--- config.mk ---
export PLATFORM = asap7
export DESIGN_NAME = rblwe_cmd_sequencer
export DESIGN_NICKNAME = d
export VERILOG_FILES = /design/src/rtl/rblwe_cmd_sequencer.sv
export SDC_FILE = /design/constraint.sdc
export NUM_CORES = 1
export LEC_CHECK = 0
export BUFFER_PORTS_ARGS = -buffer_cell BUFx2_ASAP7_75t_R
export CAP_MARGIN = 20
export CORE_MARGIN = 2.5
export CORE_UTILIZATION = 40
export CORNER = BC
export DETAILED_ROUTE_END_ITERATION = 6
export PLACE_DENSITY = 0.73
export SYNTH_ARGS = -nofsm -noshare
export SYNTH_HDL_FRONTEND = slang
export SYNTH_SLANG_ARGS = --single-unit
--- constraint.sdc ---
# times in ps, capacitances in fF
create_clock -name clk -period 240 [get_ports clk]
set_clock_uncertainty 10 [all_clocks]
set_input_delay 36 -clock clk [delete_from_list [all_inputs] [get_ports clk]]
set_output_delay 36 -clock clk [all_outputs]
set_load 3 [all_outputs]
--- src/rtl/rblwe_cmd_sequencer.sv ---
// rblwe_cmd_sequencer
//   Host-side initiator for the RBLWE accelerator. Queues host instructions
//   in a small FIFO, issues them one at a time with a single-cycle start
//   pulse, holds operands and H stable while the accelerator works, and
//   returns the captured W word through a valid/ready response port.
//   Also owns the 36-bit H register (host loads, SAMPLE results overwrite).
//
// Ports
//   clk, rst_n                 clock, async active-low reset
//   i_cmd_valid / o_cmd_ready  host command handshake (ready = FIFO not full)
//   i_cmd_opcode/d/g/b         command opcode and operands
//   i_h_load, i_h_load_data    one-cycle H load strobe and value
//   o_h_reg                    current H
//   o_acc_start                one-cycle start pulse to the accelerator
//   o_acc_opcode/d/g/b/h       command in flight, held from issue onwards
//   i_acc_w/valid/done         accelerator result, valid, completion
//   o_rsp_valid / i_rsp_ready  response handshake
//   o_rsp_opcode/w/err         response payload (w = 0 when err)
//   o_busy                     FSM active or commands still queued
//
// state  | meaning
// IDLE   | waiting for a queued command; pops the FIFO head
// ISSUE  | start pulse cycle, operands presented to accelerator
// WAIT   | waiting for acc_done, timeout down-counter running
// ERR    | illegal opcode, build error response without issuing
// RESP   | response held until the host accepts it
module rblwe_cmd_sequencer #(
  parameter int FIFO_DEPTH     = 4,
  parameter int TIMEOUT_CYCLES = 1024
) (
  input  logic        clk,
  input  logic        rst_n,
  input  logic        i_cmd_valid,
  output logic        o_cmd_ready,
  input  logic [4:0]  i_cmd_opcode,
  input  logic [31:0] i_cmd_d,
  input  logic [31:0] i_cmd_g,
  input  logic [31:0] i_cmd_b,
  input  logic        i_h_load,
  input  logic [35:0] i_h_load_data,
  output logic [35:0] o_h_reg,
  output logic        o_acc_start,
  output logic [4:0]  o_acc_opcode,
  output logic [31:0] o_acc_d,
  output logic [31:0] o_acc_g,
  output logic [31:0] o_acc_b,
  output logic [35:0] o_acc_h,
  input  logic [35:0] i_acc_w,
  input  logic        i_acc_valid,
  input  logic        i_acc_done,
  output logic        o_rsp_valid,
  input  logic        i_rsp_ready,
  output logic [4:0]  o_rsp_opcode,
  output logic [35:0] o_rsp_w,
  output logic        o_rsp_err,
  output logic        o_busy
);

  localparam int PW = $clog2(FIFO_DEPTH);
  localparam int TW = (TIMEOUT_CYCLES > 1) ? $clog2(TIMEOUT_CYCLES) : 1;
  localparam logic [PW:0]   PTR_ONE  = {{PW{1'b0}}, 1'b1};
  localparam logic [TW-1:0] TMR_ONE  = {{(TW-1){1'b0}}, 1'b1};
  localparam logic [TW-1:0] TMR_LOAD = TW'(TIMEOUT_CYCLES - 1);
  localparam logic [4:0]    OP_SAMPLE = 5'b00100;

  typedef enum logic [2:0] {
    S_IDLE  = 3'd0,
    S_ISSUE = 3'd1,
    S_WAIT  = 3'd2,
    S_ERR   = 3'd3,
    S_RESP  = 3'd4
  } state_t;

  // Command FIFO storage (no reset needed, guarded by pointers)
  logic [4:0]  r_fifo_op [FIFO_DEPTH];
  logic [31:0] r_fifo_d  [FIFO_DEPTH];
  logic [31:0] r_fifo_g  [FIFO_DEPTH];
  logic [31:0] r_fifo_b  [FIFO_DEPTH];
  logic [PW:0] r_wr_ptr;
  logic [PW:0] r_rd_ptr;

  state_t        r_state;
  logic [TW-1:0] r_timer;
  logic          r_captured;
  logic [35:0]   r_w_cap;
  logic [35:0]   r_h_reg;
  logic          r_acc_start;
  logic [4:0]    r_acc_opcode;
  logic [31:0]   r_acc_d;
  logic [31:0]   r_acc_g;
  logic [31:0]   r_acc_b;
  logic [35:0]   r_acc_h;
  logic          r_rsp_valid;
  logic [4:0]    r_rsp_opcode;
  logic [35:0]   r_rsp_w;
  logic          r_rsp_err;

  logic        w_empty;
  logic        w_full;
  logic        w_push;
  logic        w_pop;
  logic        w_head_legal;
  logic [4:0]  w_head_op;
  logic [31:0] w_head_d;
  logic [31:0] w_head_g;
  logic [31:0] w_head_b;

  // Extra pointer MSB distinguishes full from empty when the indices match
  assign w_empty = (r_wr_ptr == r_rd_ptr);
  assign w_full  = (r_wr_ptr[PW] != r_rd_ptr[PW]) &&
                   (r_wr_ptr[PW-1:0] == r_rd_ptr[PW-1:0]);
  assign w_push  = i_cmd_valid && !w_full;
  assign w_pop   = (r_state == S_IDLE) && !w_empty;

  assign w_head_op = r_fifo_op[r_rd_ptr[PW-1:0]];
  assign w_head_d  = r_fifo_d[r_rd_ptr[PW-1:0]];
  assign w_head_g  = r_fifo_g[r_rd_ptr[PW-1:0]];
  assign w_head_b  = r_fifo_b[r_rd_ptr[PW-1:0]];

  always_comb begin
    w_head_legal = 1'b0;
    case (w_head_op)
      5'b00001, 5'b00010, 5'b00011, 5'b00100, 5'b00110: w_head_legal = 1'b1;
      default:                                          w_head_legal = 1'b0;
    endcase
  end

  always_ff @(posedge clk) begin
    if (w_push) begin
      r_fifo_op[r_wr_ptr[PW-1:0]] <= i_cmd_opcode;
      r_fifo_d[r_wr_ptr[PW-1:0]]  <= i_cmd_d;
      r_fifo_g[r_wr_ptr[PW-1:0]]  <= i_cmd_g;
      r_fifo_b[r_wr_ptr[PW-1:0]]  <= i_cmd_b;
    end
  end

  always_ff @(posedge clk or negedge rst_n) begin
    if (!rst_n) begin
      r_wr_ptr <= '0;
      r_rd_ptr <= '0;
    end else begin
      if (w_push) r_wr_ptr <= r_wr_ptr + PTR_ONE;
      if (w_pop)  r_rd_ptr <= r_rd_ptr + PTR_ONE;
    end
  end

  always_ff @(posedge clk or negedge rst_n) begin
    if (!rst_n) begin
      r_state      <= S_IDLE;
      r_timer      <= '0;
      r_captured   <= 1'b0;
      r_w_cap      <= '0;
      r_h_reg      <= '0;
      r_acc_start  <= 1'b0;
      r_acc_opcode <= '0;
      r_acc_d      <= '0;
      r_acc_g      <= '0;
      r_acc_b      <= '0;
      r_acc_h      <= '0;
      r_rsp_valid  <= 1'b0;
      r_rsp_opcode <= '0;
      r_rsp_w      <= '0;
      r_rsp_err    <= 1'b0;
    end else begin
      r_acc_start <= 1'b0;

      // A SAMPLE completion takes priority over a coincident host load
      if (r_state == S_WAIT && i_acc_done && r_acc_opcode == OP_SAMPLE)
        r_h_reg <= i_acc_w;
      else if (i_h_load)
        r_h_reg <= i_h_load_data;

      case (r_state)
        S_IDLE: begin
          if (!w_empty) begin
            r_rsp_opcode <= w_head_op;
            if (w_head_legal) begin
              r_acc_start  <= 1'b1;
              r_acc_opcode <= w_head_op;
              r_acc_d      <= w_head_d;
              r_acc_g      <= w_head_g;
              r_acc_b      <= w_head_b;
              r_acc_h      <= r_h_reg;
              r_state      <= S_ISSUE;
            end else begin
              r_state <= S_ERR;
            end
          end
        end
        S_ISSUE: begin
          r_timer    <= TMR_LOAD;
          r_captured <= 1'b0;
          r_state    <= S_WAIT;
        end
        S_WAIT: begin
          if (i_acc_done) begin
            r_rsp_w     <= r_captured ? r_w_cap : i_acc_w;
            r_rsp_err   <= 1'b0;
            r_rsp_valid <= 1'b1;
            r_state     <= S_RESP;
          end else if (r_timer == '0) begin
            r_rsp_w     <= '0;
            r_rsp_err   <= 1'b1;
            r_rsp_valid <= 1'b1;
            r_state     <= S_RESP;
          end else begin
            r_timer <= r_timer - TMR_ONE;
            // Only the first valid beat is kept; later beats are ignored
            if (i_acc_valid && !r_captured) begin
              r_captured <= 1'b1;
              r_w_cap    <= i_acc_w;
            end
          end
        end
        S_ERR: begin
          r_rsp_w     <= '0;
          r_rsp_err   <= 1'b1;
          r_rsp_valid <= 1'b1;
          r_state     <= S_RESP;
        end
        S_RESP: begin
          if (i_rsp_ready) begin
            r_rsp_valid <= 1'b0;
            r_state     <= S_IDLE;
          end
        end
        default: r_state <= S_IDLE;
      endcase
    end
  end

  assign o_cmd_ready  = !w_full;
  assign o_h_reg      = r_h_reg;
  assign o_acc_start  = r_acc_start;
  assign o_acc_opcode = r_acc_opcode;
  assign o_acc_d      = r_acc_d;
  assign o_acc_g      = r_acc_g;
  assign o_acc_b      = r_acc_b;
  assign o_acc_h      = r_acc_h;
  assign o_rsp_valid  = r_rsp_valid;
  assign o_rsp_opcode = r_rsp_opcode;
  assign o_rsp_w      = r_rsp_w;
  assign o_rsp_err    = r_rsp_err;
  assign o_busy       = (r_state != S_IDLE) || !w_empty;

endmodule
--- asap7_excerpts/config.mk ---
# From asap7/config.mk (excerpt)
# The design's config.mk overrides what is set with ?=.
export DONT_USE_CELLS          = *x1p*_ASAP7* *xp*_ASAP7*
export DONT_USE_CELLS          += SDF* ICG*
export MIN_ROUTING_LAYER       ?= M2
export MIN_CLK_ROUTING_LAYER   ?= M4
export MAX_ROUTING_LAYER       ?= M7
--- asap7_excerpts/tech.lef ---
# From asap7/lef/asap7_tech_1x_201209.lef (excerpt)
LAYER M1
  TYPE ROUTING ;
  DIRECTION VERTICAL ;
  PITCH 0.036 ;
  WIDTH 0.018 ;
END M1
LAYER M2
  TYPE ROUTING ;
  DIRECTION HORIZONTAL ;
  WIDTH 0.018 ;
  PITCH 0.045 0.036 ;
END M2
LAYER M3
  TYPE ROUTING ;
  DIRECTION VERTICAL ;
  PITCH 0.036 ;
  WIDTH 0.018 ;
END M3
LAYER M4
  TYPE ROUTING ;
  DIRECTION HORIZONTAL ;
  PITCH 0.048 ;
  WIDTH 0.024 ;
END M4
LAYER M5
  TYPE ROUTING ;
  DIRECTION VERTICAL ;
  PITCH 0.048 ;
  WIDTH 0.024 ;
END M5
LAYER M6
  TYPE ROUTING ;
  DIRECTION HORIZONTAL ;
  PITCH 0.064 ;
  WIDTH 0.032 ;
END M6
LAYER M7
  TYPE ROUTING ;
  DIRECTION VERTICAL ;
  PITCH 0.064 ;
  WIDTH 0.032 ;
  TYPE ROUTING ;
  DIRECTION VERTICAL ;
END M7
# From asap7/lef/asap7sc7p5t_28_R_1x_220121a.lef (excerpt)
SITE asap7sc7p5t
  CLASS CORE ;
  SIZE 0.054 BY 0.270 ;
END asap7sc7p5t
--- asap7_excerpts/setRC.tcl ---
# From asap7/setRC.tcl (excerpt)
# kohm/um and fF/um, for estimates until the routed wires are extracted.
set_layer_rc -layer M2 -resistance 4.62311E-02 -capacitance 1.84542E-01
set_layer_rc -layer M3 -resistance 3.63251E-02 -capacitance 1.53955E-01
set_layer_rc -layer M4 -resistance 2.03083E-02 -capacitance 1.89434E-01
set_layer_rc -layer M5 -resistance 1.93005E-02 -capacitance 1.71593E-01
set_layer_rc -layer M6 -resistance 1.18619E-02 -capacitance 1.76146E-01
set_layer_rc -layer M7 -resistance 1.25311E-02 -capacitance 1.47030E-01
set_wire_rc -signal -resistance 3.23151E-02 -capacitance 1.73323E-01
set_wire_rc -clock -resistance 5.13971E-02 -capacitance 1.44549E-01
--- asap7_excerpts/cells.lib ---
/* Excerpt of the cell library that the flow read, with its values unchanged. It holds, for a
   selection of cell families, the type with the most instances after synthesis of run 1. Some cells
   of the worst setup path after synthesis of run 1 are included. Some of that path's arcs have
   their delay table, with only the index points near the path's slews and loads. All files have the
   units and conditions of the first. Other cells, attributes and tables are omitted. */
/* asap7/lib/NLDM/asap7sc7p5t_AO_RVT_FF_nldm_211120.lib.gz */
library (asap7sc7p5t_AO_RVT_FF_nldm_211120) {
  delay_model : table_lookup;
  capacitive_load_unit (1,ff);
  leakage_power_unit : "1pW";
  time_unit : "1ps";
  voltage_unit : "1V";
  nom_temperature : 0;
  nom_voltage : 0.77;
  operating_conditions (PVT_0P77V_0C) {
    process : 1;
    temperature : 0;
    voltage : 0.77;
  }
  lu_table_template (delay_template_7x7_x1) {
    variable_1 : input_net_transition;
    variable_2 : total_output_net_capacitance;
  }
  cell (AO21x1_ASAP7_75t_R) {
    area : 0.08748;
    leakage_power () {
      value : 82.0151;
    }
    pin (Y) {
      direction : output;
      function : "(A1 * A2) + (B)";
    }
    pin (A1) {
      direction : input;
      capacitance : 0.620008;
    }
    pin (A2) {
      direction : input;
      capacitance : 0.634173;
    }
    pin (B) {
      direction : input;
      capacitance : 0.634463;
    }
  }
  cell (AOI21x1_ASAP7_75t_R) {
    area : 0.11664;
    pin (Y) {
      direction : output;
      function : "(!A1 * !B) + (!A2 * !B)";
      timing () {
        related_pin : "A1";
        timing_sense : negative_unate;
        timing_type : combinational;
        cell_fall (delay_template_7x7_x1) {
          index_1 ("20, 40");
          index_2 ("2.88, 5.76, 11.52");
          values ( \
            "15.1407, 21.0177, 32.4802", \
            "19.315, 26.7816, 38.7361" \
          );
        }
      }
    }
    pin (A1) {
      direction : input;
      capacitance : 1.23979;
    }
    pin (A2) {
      direction : input;
      capacitance : 1.08977;
    }
    pin (B) {
      direction : input;
      capacitance : 1.24162;
    }
  }
}
/* asap7/lib/NLDM/asap7sc7p5t_INVBUF_RVT_FF_nldm_220122.lib.gz */
library (asap7sc7p5t_INVBUF_RVT_FF_nldm_211120) {
  cell (INVx1_ASAP7_75t_R) {
    area : 0.04374;
    leakage_power () {
      value : 32.6162;
    }
    pin (Y) {
      direction : output;
      function : "!A";
    }
    pin (A) {
      direction : input;
      capacitance : 0.683716;
    }
  }
}
/* asap7/lib/NLDM/asap7sc7p5t_SIMPLE_RVT_FF_nldm_211120.lib.gz */
library (asap7sc7p5t_SIMPLE_RVT_FF_nldm_250407) {
  lu_table_template (delay_template_7x7) {
    variable_1 : input_net_transition;
    variable_2 : total_output_net_capacitance;
  }
  cell (AND4x1_ASAP7_75t_R) {
    area : 0.10206;
    pin (Y) {
      direction : output;
      function : "(A * B * C * D)";
      timing () {
        related_pin : "D";
        timing_sense : positive_unate;
        timing_type : combinational;
        cell_rise (delay_template_7x7) {
          index_1 ("10, 20, 40");
          index_2 ("1.44, 2.88, 5.76");
          values ( \
            "25.022, 29.858, 38.2563", \
            "26.0617, 30.894, 39.2961", \
            "27.5692, 32.4811, 40.9674" \
          );
        }
      }
    }
    pin (A) {
      direction : input;
      capacitance : 0.65759;
    }
    pin (B) {
      direction : input;
      capacitance : 0.613859;
    }
    pin (C) {
      direction : input;
      capacitance : 0.612111;
    }
    pin (D) {
      direction : input;
      capacitance : 0.630056;
    }
  }
  cell (NAND2x1_ASAP7_75t_R) {
    area : 0.08748;
    pin (Y) {
      direction : output;
      function : "(!A) + (!B)";
      timing () {
        related_pin : "B";
        timing_sense : negative_unate;
        timing_type : combinational;
        cell_rise (delay_template_7x7) {
          index_1 ("10, 20, 40");
          index_2 ("0.72, 1.44, 2.88");
          values ( \
            "7.80387, 9.91639, 13.8902", \
            "10.0462, 12.84, 17.2648", \
            "13.3297, 16.99, 22.7989" \
          );
        }
      }
    }
    pin (A) {
      direction : input;
      capacitance : 1.07898;
    }
    pin (B) {
      direction : input;
      capacitance : 1.08055;
    }
  }
  cell (NOR2x1_ASAP7_75t_R) {
    area : 0.08748;
    cell_leakage_power : 45.8729;
    leakage_power () {
      value : 45.8729;
    }
    pin (Y) {
      direction : output;
      function : "(!A * !B)";
    }
    pin (A) {
      direction : input;
      capacitance : 1.08944;
    }
    pin (B) {
      direction : input;
      capacitance : 1.10419;
    }
  }
}
/* asap7/lib/NLDM/asap7sc7p5t_SEQ_RVT_FF_nldm_220123.lib */
library (asap7sc7p5t_SEQ_RVT_FF_nldm_220123) {
  lu_table_template (delay_template_7x7) {
    variable_1 : input_net_transition;
    variable_2 : total_output_net_capacitance;
  }
  cell (DFFASRHQNx1_ASAP7_75t_R) {
    area : 0.37908;
    pin (QN) {
      direction : output;
      function : "IQN";
      timing () {
        related_pin : "CLK";
        timing_sense : non_unate;
        timing_type : rising_edge;
        cell_rise (delay_template_7x7) {
          index_1 ("5, 10, 20");
          index_2 ("1.44, 2.88, 5.76");
          values ( \
            "40.4758, 46.3054, 55.9834", \
            "42.001, 47.8334, 57.5094", \
            "44.7092, 50.5411, 60.2201" \
          );
        }
      }
    }
    pin (CLK) {
      direction : input;
      capacitance : 0.503152;
    }
    pin (D) {
      direction : input;
      capacitance : 0.623429;
    }
    pin (RESETN) {
      direction : input;
      capacitance : 0.802909;
    }
    pin (SETN) {
      direction : input;
      capacitance : 1.16446;
    }
    ff (IQN,IQNN) {
      clear : "!SETN";
      clocked_on : "CLK";
      next_state : "!D";
      preset : "!RESETN";
    }
  }
}
=== Cells and area after synthesis of run 1, for the excerpt's cell types ===
{| class="wikitable"
|+ Instances and area
! library cell !! count !! total area (um^2)
|-
| AO21x1 || 489 || 42.778
|-
| NOR2x1 || 480 || 41.990
|-
| INVx1 || 430 || 18.808
|-
| DFFASRHQNx1 || 273 || 103.489
|-
| NAND2x1 || 246 || 21.520
|-
| AOI21x1 || 38 || 4.432
|-
| AND4x1 || 4 || 0.408
|-
| other types (27) || 1,310 || 212.314
|-
| total || 3,270 || 445.740
|}

=== Cell delays on the worst setup path before layout of run 1 ===
Ideal clock, no wire load.

* Path type: register to register
* Clock arrival at the launching flip-flop: 0.0 ps

{| class="wikitable"
|+ Arc by arc
! library cell !! pins !! edges !! input transition (ps) !! output load (fF) !! arc delay (ps) !! output arrival (ps)
|-
| DFFASRHQNx1 || CLK->QN || rise->rise || 0.0 || 4.83 || 51.3 || 51.3
|-
| AND4x1 || B->Y || rise->rise || 38.5 || 4.05 || 37.5 || 88.8
|-
| AND4x1 || D->Y || rise->rise || 30.2 || 4.60 || 36.8 || 125.5
|-
| AOI21x1 || A1->Y || rise->fall || 33.2 || 6.70 || 26.7 || 152.3
|-
| AND3x1 || C->Y || fall->fall || 38.1 || 0.69 || 19.6 || 171.8
|-
| BUFx3 || A->Y || fall->fall || 6.9 || 7.90 || 18.9 || 190.7
|-
| BUFx3 || A->Y || fall->fall || 16.2 || 8.19 || 22.0 || 212.8
|-
| NAND2x1 || B->Y || fall->rise || 16.8 || 0.64 || 9.0 || 221.8
|-
| OA21x2 || B->Y || rise->rise || 11.1 || 0.62 || 15.9 || 237.7
|}

* Data arrival time: 237.7 ps
* Required time: 215.3 ps
* Path slack: -22.3 ps

==> qor.yml, run 1 <==
grt_pass1_vias: 31300
antenna_cells: 0
core_region_area_mm2: 0.00110
setup_violations: 544
start_util_pct: 40.6
rows: 122
die_area_mm2: 0.00147
worstMarginPinSlew_ps: 150
cts_buffer_depth: 3
final_cells: 5004
final-hold-violation-count: 0
worstPathRequired_ps: 286
worstReg2RegStart: "r_rd_ptr[1]"
overflow: 0
cts_tree: "built"
nNetsFinal: 4852
rrSetupSlack_ps: -42
peakVddDrop_mv: 16.4
regToRegEndpoint: "o_acc_d[31]"
routabilityCongestion: 0.574
yosysWarningCount: 1
endpoint_kind: "flip-flop"
grt_pass1_wl_mm: 17.8
h-tree-depth: 2
yosysSeqAreaShare_pct: 49.6
synth_ff_type: "DFFHQNx1"
maxCapViolCount: 0
gr-usage-all-layers_pct: 9.41
fin_crit_ps: 282
numCtsBuffers: 37
path_cells: "BUFx6f -> BUFx6f -> BUFx6f -> BUFx12f -> NAND2x1 -> OA211x2 -> OR3x1 -> OA22x2"
synthCells: 3270
fillers: 4844
path_clk_slew_ps: 20
ys_seq_elements: 677
ioPinCount: 399
cpMaxStageDelayCell: "DFFASRHQNx1"
hold_start: "i_cmd_g[12]"
detail_route.vias_per_cell: 7.02
drt_iter0_drc: 651
worst_slack_ps: -42.2
drt-m2-wl_mm: 4.36
start_kind: "flip-flop"
die_w_um: 38.4
finalCritPeriodShare_pct: 118
maxSlewHeadroom_pct: 53.1
netlist.area_leader.share_pct: 26.4
post-synth-top-area-cell: "DFFHQNx1"
synth.area.top_cells: "DFFHQNx1 (26%), DFFASRHQNx1 (23%), AO21x1 (9.6%)"
status: "complete, but fails checks"
cellPowerDensity_mw_per_mm2: 46000
root_buffer: "BUFx8"
hold_path_class: "primary input to flip-flop"
worstSetupPathType: "flip-flop to flip-flop"
cts_sinks: 677
arrival_ps: 329
drive_gt1_share_pct: 45.9
leakage_nw: 350
holdPathStages: 5
synth_cell_types: 34
whs_ps: 5.27
area_growth_pct: 34.5
grt_max_degree: 77
slew_viol_final: 0
drc: 0
clk_latency_ps: 75
grt_setup_unrepaired: "true"
avgRoutedWirePerCell_um: 2.46
dpl.hpwl_mm: 8.19
max_stage_delay_ps: 47
violations: "negative setup slack"
placed_cells: 4247
dr_total_vias: 35100
drt_wl_total_mm: 12.3
wl_m3_mm: 5.97
first_pass_iters: 4
fin_util_pct: 54.6
hold_end: "r_fifo_g[3][12]"
cp_common_cell: "BUFx6f"
r2r_cells: 8
async_flop_share_pct: 40.3
wl_m4_mm: 1.62
fp.dieH_um: 38.4
syn_area_um2: 446
detail-route-antenna-nets: 0
portBuffers: 398
synth.avg_cell_area_um2: 0.136
cp_max_fo: 44
max_freq_ghz: 3.54
==> layout by cell type, fill, tap and decap left out, types with 10 or more instances in the layout <==
master	Yosys	layout
AND2x2	14	10
AO21x1	489	489
AOI21x1	38	38
BUFx12f	0	70
BUFx16f	0	32
BUFx2	188	1014
BUFx3	25	123
BUFx4	0	24
BUFx4f	24	17
BUFx6f	6	89
BUFx8	0	10
DFFASRHQNx1	273	273
DFFHQNx1	404	404
INVx1	430	429
NAND2x1	246	243
NOR2x1	480	216
NOR2x2	1	265
OA211x2	200	200
OA21x2	124	124
OA22x2	89	89
OAI22x1	37	37
OR2x2	38	38
OR3x1	104	104
OR4x1	10	10
TIEHIx1	1	273
==> worst max-delay path, delay by kind of cell (launching register included) <==
kind | cells | cell delay (ps)
buffers and inverters | 4 | 81
DFF | 1 | 47
AOI/OAI and AO/OA | 2 | 39
and+or+nand+nor | 2 | 33
==> cells by family (layout without fill, tap and decap cells) <==
logic type                after synthesis  after routing  synth area share (%)
and+or+nand+nor                       914            916                  18.0
buffers and inverters                 675           1829                  8.64
xor gates and xnor gates                8              8                 0.288
DFF                                   677            677                  49.6
AOI/OAI and AO/OA                     995            995                  23.4
other                                   1            273               0.00981
==> Yosys cell counts, drive strengths merged, types with 3 or more instances <==
cell type	count
AND2	14
AND3	14
AND4	4
AO21	489
AO211	5
AO32	3
AOI21	38
BUF	243
DFFASRHQN	273
DFFHQN	404
INV	432
NAND2	246
NOR2	481
OA21	124
OA211	200
OA22	89
OAI21	9
OAI22	37
OR2	38
OR3	105
OR4	10
XNOR2	5
XOR2	3
==> power by group <==
group / switching, mW / leakage (nW) / internal [mW] / total (mW)
Combinational: 6.89 / 240 / 7.80 / 14.7
Sequential: 1.77 / 95.0 / 7.89 / 9.66
Clock: 1.53 / 14.8 / 1.70 / 3.22
==> area by class of cell <==
cell class / instances / area (µm²) / share of cell area (%)
clock inverters: 10 / 1.49 / 0.248
flip-flops and latches: 677 / 221 / 36.9
inverters: 432 / 19.0 / 3.17
repair buffers: 1332 / 120 / 20.0
well taps: 306 / 8.92 / 1.49
multi-input cells: 1919 / 203 / 33.8
tie cells: 273 / 11.9 / 1.99
clock buffers: 55 / 14.4 / 2.40
==> per-layer routing <==
| layer | track usage [%] | share of wire [%] | vias up |
|---|---|---|---|
| M1 | - | - | 13200 |
| M2 | 21.5 | 35 | 19200 |
| M3 | 19.3 | 49 | 2485 |
| M4 | 3.11 | 13 | 237 |
| M5 | 1.86 | 2.9 | 2 |
| M6 | 0 | 0.0081 | 0 |
| M7 | 0 | 0 | - |
==> how the worst max path moves through the flow <==
stage / start / end / slack (ps) / cells past startpoint
final: r_rd_ptr[1] / o_acc_d[31] / -42 / 8
after global routing: r_rd_ptr[1] / o_acc_g[4] / -68 / 8
after global placement: r_rd_ptr[1] / o_acc_g[1] / -31 / 9
after floorplan: r_rd_ptr[1] / o_acc_d[2] / -15 / 10
after CTS: r_rd_ptr[1] / o_acc_b[30] / -31 / 10
after detailed placement: r_rd_ptr[1] / o_acc_g[0] / -27 / 9
==> what timing repair did <==
action / in CTS / in global routing
pin swaps: 17 / 11
setup endpoints to repair: 523 / 567
gates resized for setup: 147 / 140
hold buffers: 612 / 3
endpoints found under the hold margin: 682 / 6
setup buffers: 22 / 11
gates cloned: 23 / 25
==> metrics by stage <==
step	instance area (µm²)	setup TNS (ps)	setup WS [ps]	power, mW
after detailed placement	514	-7686	-27.2	22.6
after floorplan	471	-5143	-14.6	19.9
after CTS	589	-8942	-31.3	26.9
final	600	-10925	-42.2	27.6
after global placement	514	-7210	-31.2	22.5
after global routing	600	-14032	-67.7	28.4
No activity file was read; power rests on OpenSTA's default activity.
==> run 2: changes to the inputs <==
Settings changed: BUFFER_PORTS_ARGS -buffer_cell BUFx2_ASAP7_75t_R to -buffer_cell BUFx3_ASAP7_75t_R, MAX_ROUTING_LAYER set to M5.
==> qor.yml, run 2 (same netlist as run 1, synthesis figures left out) <==
r2r_cells: 8
ioPinCount: 399
maxSlewHeadroom_pct: 21.7
path_cells: "BUFx6f -> BUFx4 -> BUFx6f -> BUFx24 -> NAND2x1 -> OA211x2 -> OR3x1 -> OA22x2"
peakVddDrop_mv: 18.3
overflow: 0
start_util_pct: 40.6
cpMaxStageDelayCell: "DFFASRHQNx1"
detail_route.vias_per_cell: 7.01
portBuffers: 398
comb_power_share_pct: 54.3
p_total_mw: 28.6
drt_iter0_drc: 822
die_w_um: 38.4
finalCritPeriodShare_pct: 131
worst_slack_ps: -75.6
grt_pass1_vias: 32100
maxCapViolCount: 0
root_buffer: "BUFx8"
seqPwrFrac_pct: 33.9
start_kind: "flip-flop"
clk_latency_ps: 76
endpoint_kind: "flip-flop"
cts_tree: "built"
gr-usage-all-layers_pct: 12.9
max_stage_delay_ps: 46
area_growth_pct: 38.7
arrival_ps: 365
power.share.clock_pct: 11.8
routabilityCongestion: 0.637
grt_max_degree: 126
fillers: 4713
antenna_cells: 0
final_common_cell: "BUFx2"
worstSetupPathType: "flip-flop to flip-flop"
cp_common_cell: "BUFx6f"
dpl.hpwl_mm: 8.11
worstMarginPinSlew_ps: 250
path_buf_inv: 4
internal_power_mw: 18.2
placed_cells: 4235
fp.dieH_um: 38.4
finalInstanceArea_um2: 618
holdPathStages: 5
switching_share_pct: 36.6
cp.depth: 8
avgRoutedWirePerCell_um: 2.53
h-tree-depth: 2
mostFrequentLayoutCells: "BUFx2 (645), BUFx3 (507), AO21x1 (489)"
slew_viol_final: 0
cts_buffer_depth: 3
status: "complete, but fails checks"
grt_setup_unrepaired: "true"
final_cells: 5061
cp_max_fo: 63
path_clk_slew_ps: 14
cts_sinks: 677
fin_crit_ps: 316
first_pass_iters: 4
setup_violations: 551
drive_gt1_share_pct: 47.2
nNetsFinal: 4905
final-hold-violation-count: 0
dr_total_vias: 35500
detail-route-antenna-nets: 0
worstPathRequired_ps: 289
max_freq_ghz: 3.17
switchingPower_mw: 10.5
violations: "negative setup slack"
drc: 0
hold_path_class: "primary input to flip-flop"
cp_top_family: "buffers and inverters"
fin_util_pct: 56.3
drt_wl_total_mm: 12.8
die_area_mm2: 0.00147
grt_pass1_wl_mm: 18.7
post_dp_cell_area_um2: 519
cellPowerDensity_mw_per_mm2: 46300
numCtsBuffers: 38
place_ws_ps: -32.3
core_region_area_mm2: 0.00110
rows: 122
leakage_nw: 374
run 2: cell count changes in the layout (fill, tap and decap cells not counted), moves of 6 or more:
cell	previous run	this run
NOR2x1	216	197
BUFx12f	70	92
NAND2x1	243	233
BUFx16f	32	39
NAND2x2	3	13
NOR2x2	265	284
BUFx3	123	507
BUFx2	1014	645
BUFx6f	89	95
run 2: timing repair:
action / in CTS / in global routing
hold endpoints to repair: 667 / 0
setup buffers: 32 / 16
pin swaps: 15 / 12
resized for setup: 280 / 113
gates cloned: 57 / 11
hold buffers: 642 / 0
endpoints found under the setup margin: 534 / 591
run 2: cell type report:
| type | instances | area (µm²) | share of cell area [%] |
|---|---|---|---|
| inverter | 432 | 19.0 | 3.07 |
| clock buffer | 56 | 15.1 | 2.44 |
| tie | 273 | 11.9 | 1.93 |
| multi-input combinational | 1924 | 205 | 33.2 |
| sequential | 677 | 221 | 35.8 |
| clock inverter | 14 | 1.71 | 0.276 |
| timing repair buffer | 1379 | 135 | 21.9 |
| tap | 306 | 8.92 | 1.44 |
run 2: stage by stage:
| step | hold WS (ps) | setup TNS [ps] |
|---|---|---|
| after floorplan | 9.10 | -5143 |
| after global placement | 28.4 | -7155 |
| after detailed placement | 28.2 | -7940 |
| after CTS | 0.0513 | -8218 |
| after global routing | 0.565 | -15050 |
| final | 7.64 | -12251 |
run 2: per-layer routing:
| metal | wire length (µm) | GRT usage (%) | part of all wire, % | vias up |
|---|---|---|---|---|
| M3 | 6240 | 20.4 | 49 | 2408 |
| M4 | 1590 | 3.05 | 12 | 282 |
| M1 | - | - | - | 13300 |
| M7 | 0 | - | 0 | - |
| M2 | 4530 | 22.7 | 35 | 19500 |
| M6 | 0 | - | 0 | 0 |
| M5 | 424 | 2.23 | 3.3 | 0 |
run 2: power groups by stage:
stage / clock network [mW] / logic, mW / registers, mW
floorplan: 0 / 10.4 / 9.53
finish: 3.39 / 15.5 / 9.69
CTS: 3.40 / 15.0 / 9.62
detailed placement: 0 / 13.2 / 9.66
global route: 3.51 / 16.1 / 9.80
global placement: 0 / 13.1 / 9.64
run 2: worst min-delay path: cells and delay by family:
family          cells  cell delay, ps
buf+inv             4              53
compound gates      1              15
run 2: final timing paths:
| path | startpoint | endpoint | slack, ps |
|---|---|---|---|
| setup / recovery | r_rd_ptr[1] | o_acc_g[18] | -76 |
| hold / removal | i_cmd_opcode[0] | r_fifo_op[3][0] | 8 |
| setup reg to reg | r_rd_ptr[1] | o_acc_g[18] | -76 |
| hold reg to reg | o_rsp_w[29] | o_rsp_w[29] | 29 |
| max in group asynchronous | rst_n | o_acc_h[9] | 155 |
| min in group asynchronous | rst_n | o_acc_g[2] | 19 |
==> run 3: changes to the inputs <==
Settings changed: ABC_AREA set to 1, GPL_ROUTABILITY_DRIVEN set to 0.
==> qor.yml, run 3 <==
worstSetupStartpoint: "r_rd_ptr[0]"
yosysWarningCount: 1
fp.dieH_um: 38.8
regToRegEndpoint: "o_acc_h[0]"
worst_slack_ps: -56.6
setup_violations: 524
drt-m2-wl_mm: 4.28
grt_setup_unrepaired: "true"
clk_latency_ps: 76
grt_pass1_wl_mm: 18.2
grt_pass1_vias: 31400
grt_max_degree: 74
synthCells: 3230
yosys.cell_count.top_type: "NOR2x1"
ys_seq_elements: 677
fin_util_pct: 52.0
start_kind: "flip-flop"
post-synth-top-area-cell: "DFFHQNx1"
r2r_cells: 16
synth_cell_types: 32
h-tree-depth: 2
hold_path_class: "primary input to flip-flop"
cts_sinks: 677
hold_end: "r_fifo_b[3][5]"
leakage_nw: 327
detail_route.vias_per_cell: 6.92
synth_commonest_cells: "NOR2x1 (461), AO21x1 (443), DFFHQNx1 (404)"
violations: "negative setup slack"
detail-route-antenna-nets: 0
slew_viol_final: 0
nNetsFinal: 4796
area_growth_pct: 28.7
worstMarginPinSlew_ps: 203
arrival_ps: 251
mostFrequentLayoutCells: "BUFx2 (666), BUFx3 (503), NOR2x1 (460)"
portBuffers: 398
worstSetupPathType: "flip-flop to output pin"
antenna_cells: 0
synth.avg_cell_area_um2: 0.141
multi_input_area_um2: 195
fin_crit_ps: 297
rows: 124
drt_wl_total_mm: 12.1
fillers: 5114
syn_area_um2: 456
finalCritPeriodShare_pct: 124
yosysSeqAreaShare_pct: 48.6
wl_m3_mm: 5.87
ioPinCount: 399
gr-usage-all-layers_pct: 12.4
max_freq_ghz: 3.37
worstPathRequired_ps: 194
regArea_um2: 221
top_layer_used: "M5"
die_area_mm2: 0.00150
cellPowerDensity_mw_per_mm2: 43100
drc: 0
start_util_pct: 40.4
overflow: 0
cts_buffer_depth: 3
cp_max_fo: 2
dpl.hpwl_mm: 8.43
netlist.area_leader.share_pct: 25.8
path_clk_slew_ps: 19
die_w_um: 38.8
synth_ff_type: "DFFHQNx1"
maxCapViolCount: 0
wl_m4_mm: 1.61
rrSetupSlack_ps: -52
holdPathStages: 6
drive_gt1_share_pct: 33.5
place_ws_ps: -24.9
core_region_area_mm2: 0.00113
final_common_cell: "BUFx2"
synth.area.top_cells: "DFFHQNx1 (26%), DFFASRHQNx1 (23%), NOR2x1 (8.8%)"
numCtsBuffers: 37
root_buffer: "BUFx8"
dr_total_vias: 34300
peakVddDrop_mv: 13.9
endpoint_kind: "output pin"
final-hold-violation-count: 0
hold_start: "i_cmd_b[5]"
first_pass_iters: 4
async_flop_share_pct: 40.3
cts_tree: "built"
avgRoutedWirePerCell_um: 2.45
status: "complete, but fails checks"
drt_iter0_drc: 726
maxSlewHeadroom_pct: 36.5
worstReg2RegStart: "r_rd_ptr[0]"
## run 3: changes by cell type in the layout (fill, tap and decap cells not counted), sizes merged, moves of 80 or more
cell,before,now
OA21,124,36
INV,444,364
OAI21,9,284
OR3,105,3
AOI21,38,286
OA22,89,0
OA211,200,96
## run 3: repair_timing
item / in CTS / in global routing
cloned: 11 / 1
hold endpoints to repair: 578 / 0
gates resized for setup: 82 / 16
setup buffers: 19 / 6
pin swaps: 9 / 14
endpoints found under the setup margin: 545 / 582
hold buffers: 661 / 0
## run 3: critical path: stages, from the launching register on
cell,delay (ps)
DFFASRHQNx1,46
BUFx6f,17
XOR2x2,20
NOR2x2,9
BUFx6f,13
NAND2x2,6
BUFx3,14
OR4x1,27
BUFx3,18
## run 3: metrics by stage
stage / power, mW / hold slack [ps] / cell area (µm²) / instances / TNS [ps]
floorplan: 18.3 / 9.10 / 468 / 3502 / -34.6
global placement: 20.8 / 24.9 / 514 / 4191 / -7284
detailed placement: 21.0 / 25.2 / 514 / 4191 / -8044
CTS: 25.2 / 0.0528 / 585 / 4948 / -9426
global route: 26.1 / 0.582 / 586 / 4954 / -14750
finish: 25.3 / 3.21 / 586 / 4954 / -10486
## run 3: power breakdown
| group | leakage [nW] | switching (mW) | internal (mW) | total, mW |
|---|---|---|---|---|
| combinational | 221 | 7.13 | 6.32 | 13.4 |
| clock | 14.5 | 1.58 | 1.62 | 3.19 |
| sequential | 91.2 | 1.20 | 7.41 | 8.61 |
## run 3: worst max-delay path by stage
stage	end	slack, ps	cells after the start
finish	o_busy	-57	8
CTS	o_busy	-67	8
global route	o_busy	-68	8
floorplan	r_w_cap[10]	-1	10
global placement	r_fifo_b[3][21]	-23	9
detailed placement	r_fifo_b[3][22]	-25	9
## run 3: layout make-up
cell class,instances,area share [%]
clock buffers,52,2.31
clock inverters,14,0.363
inverters,353,2.66
multi-input cells,1963,33.2
flip-flops and latches,677,37.7
well taps,311,1.55
tie cells,273,2.04
repair buffers,1311,20.1
## run 3: kinds of logic after synthesis
kind of cell	after synthesis	share of synthesized area (%)
buf+inv	589	8.79
simple gates	774	15.0
other cells	1	0.00960
flops	677	48.6
compound gates	1182	27.4
xor+xnor	7	0.246
## run 3: routing by layer
| layer | vias up | GRT usage, % |
|---|---|---|
| M6 | 0 | - |
| M1 | 13000 | - |
| M2 | 18900 | 21.5 |
| M7 | - | - |
| M5 | 0 | 1.58 |
| M4 | 254 | 3.50 |
| M3 | 2125 | 19.8 |
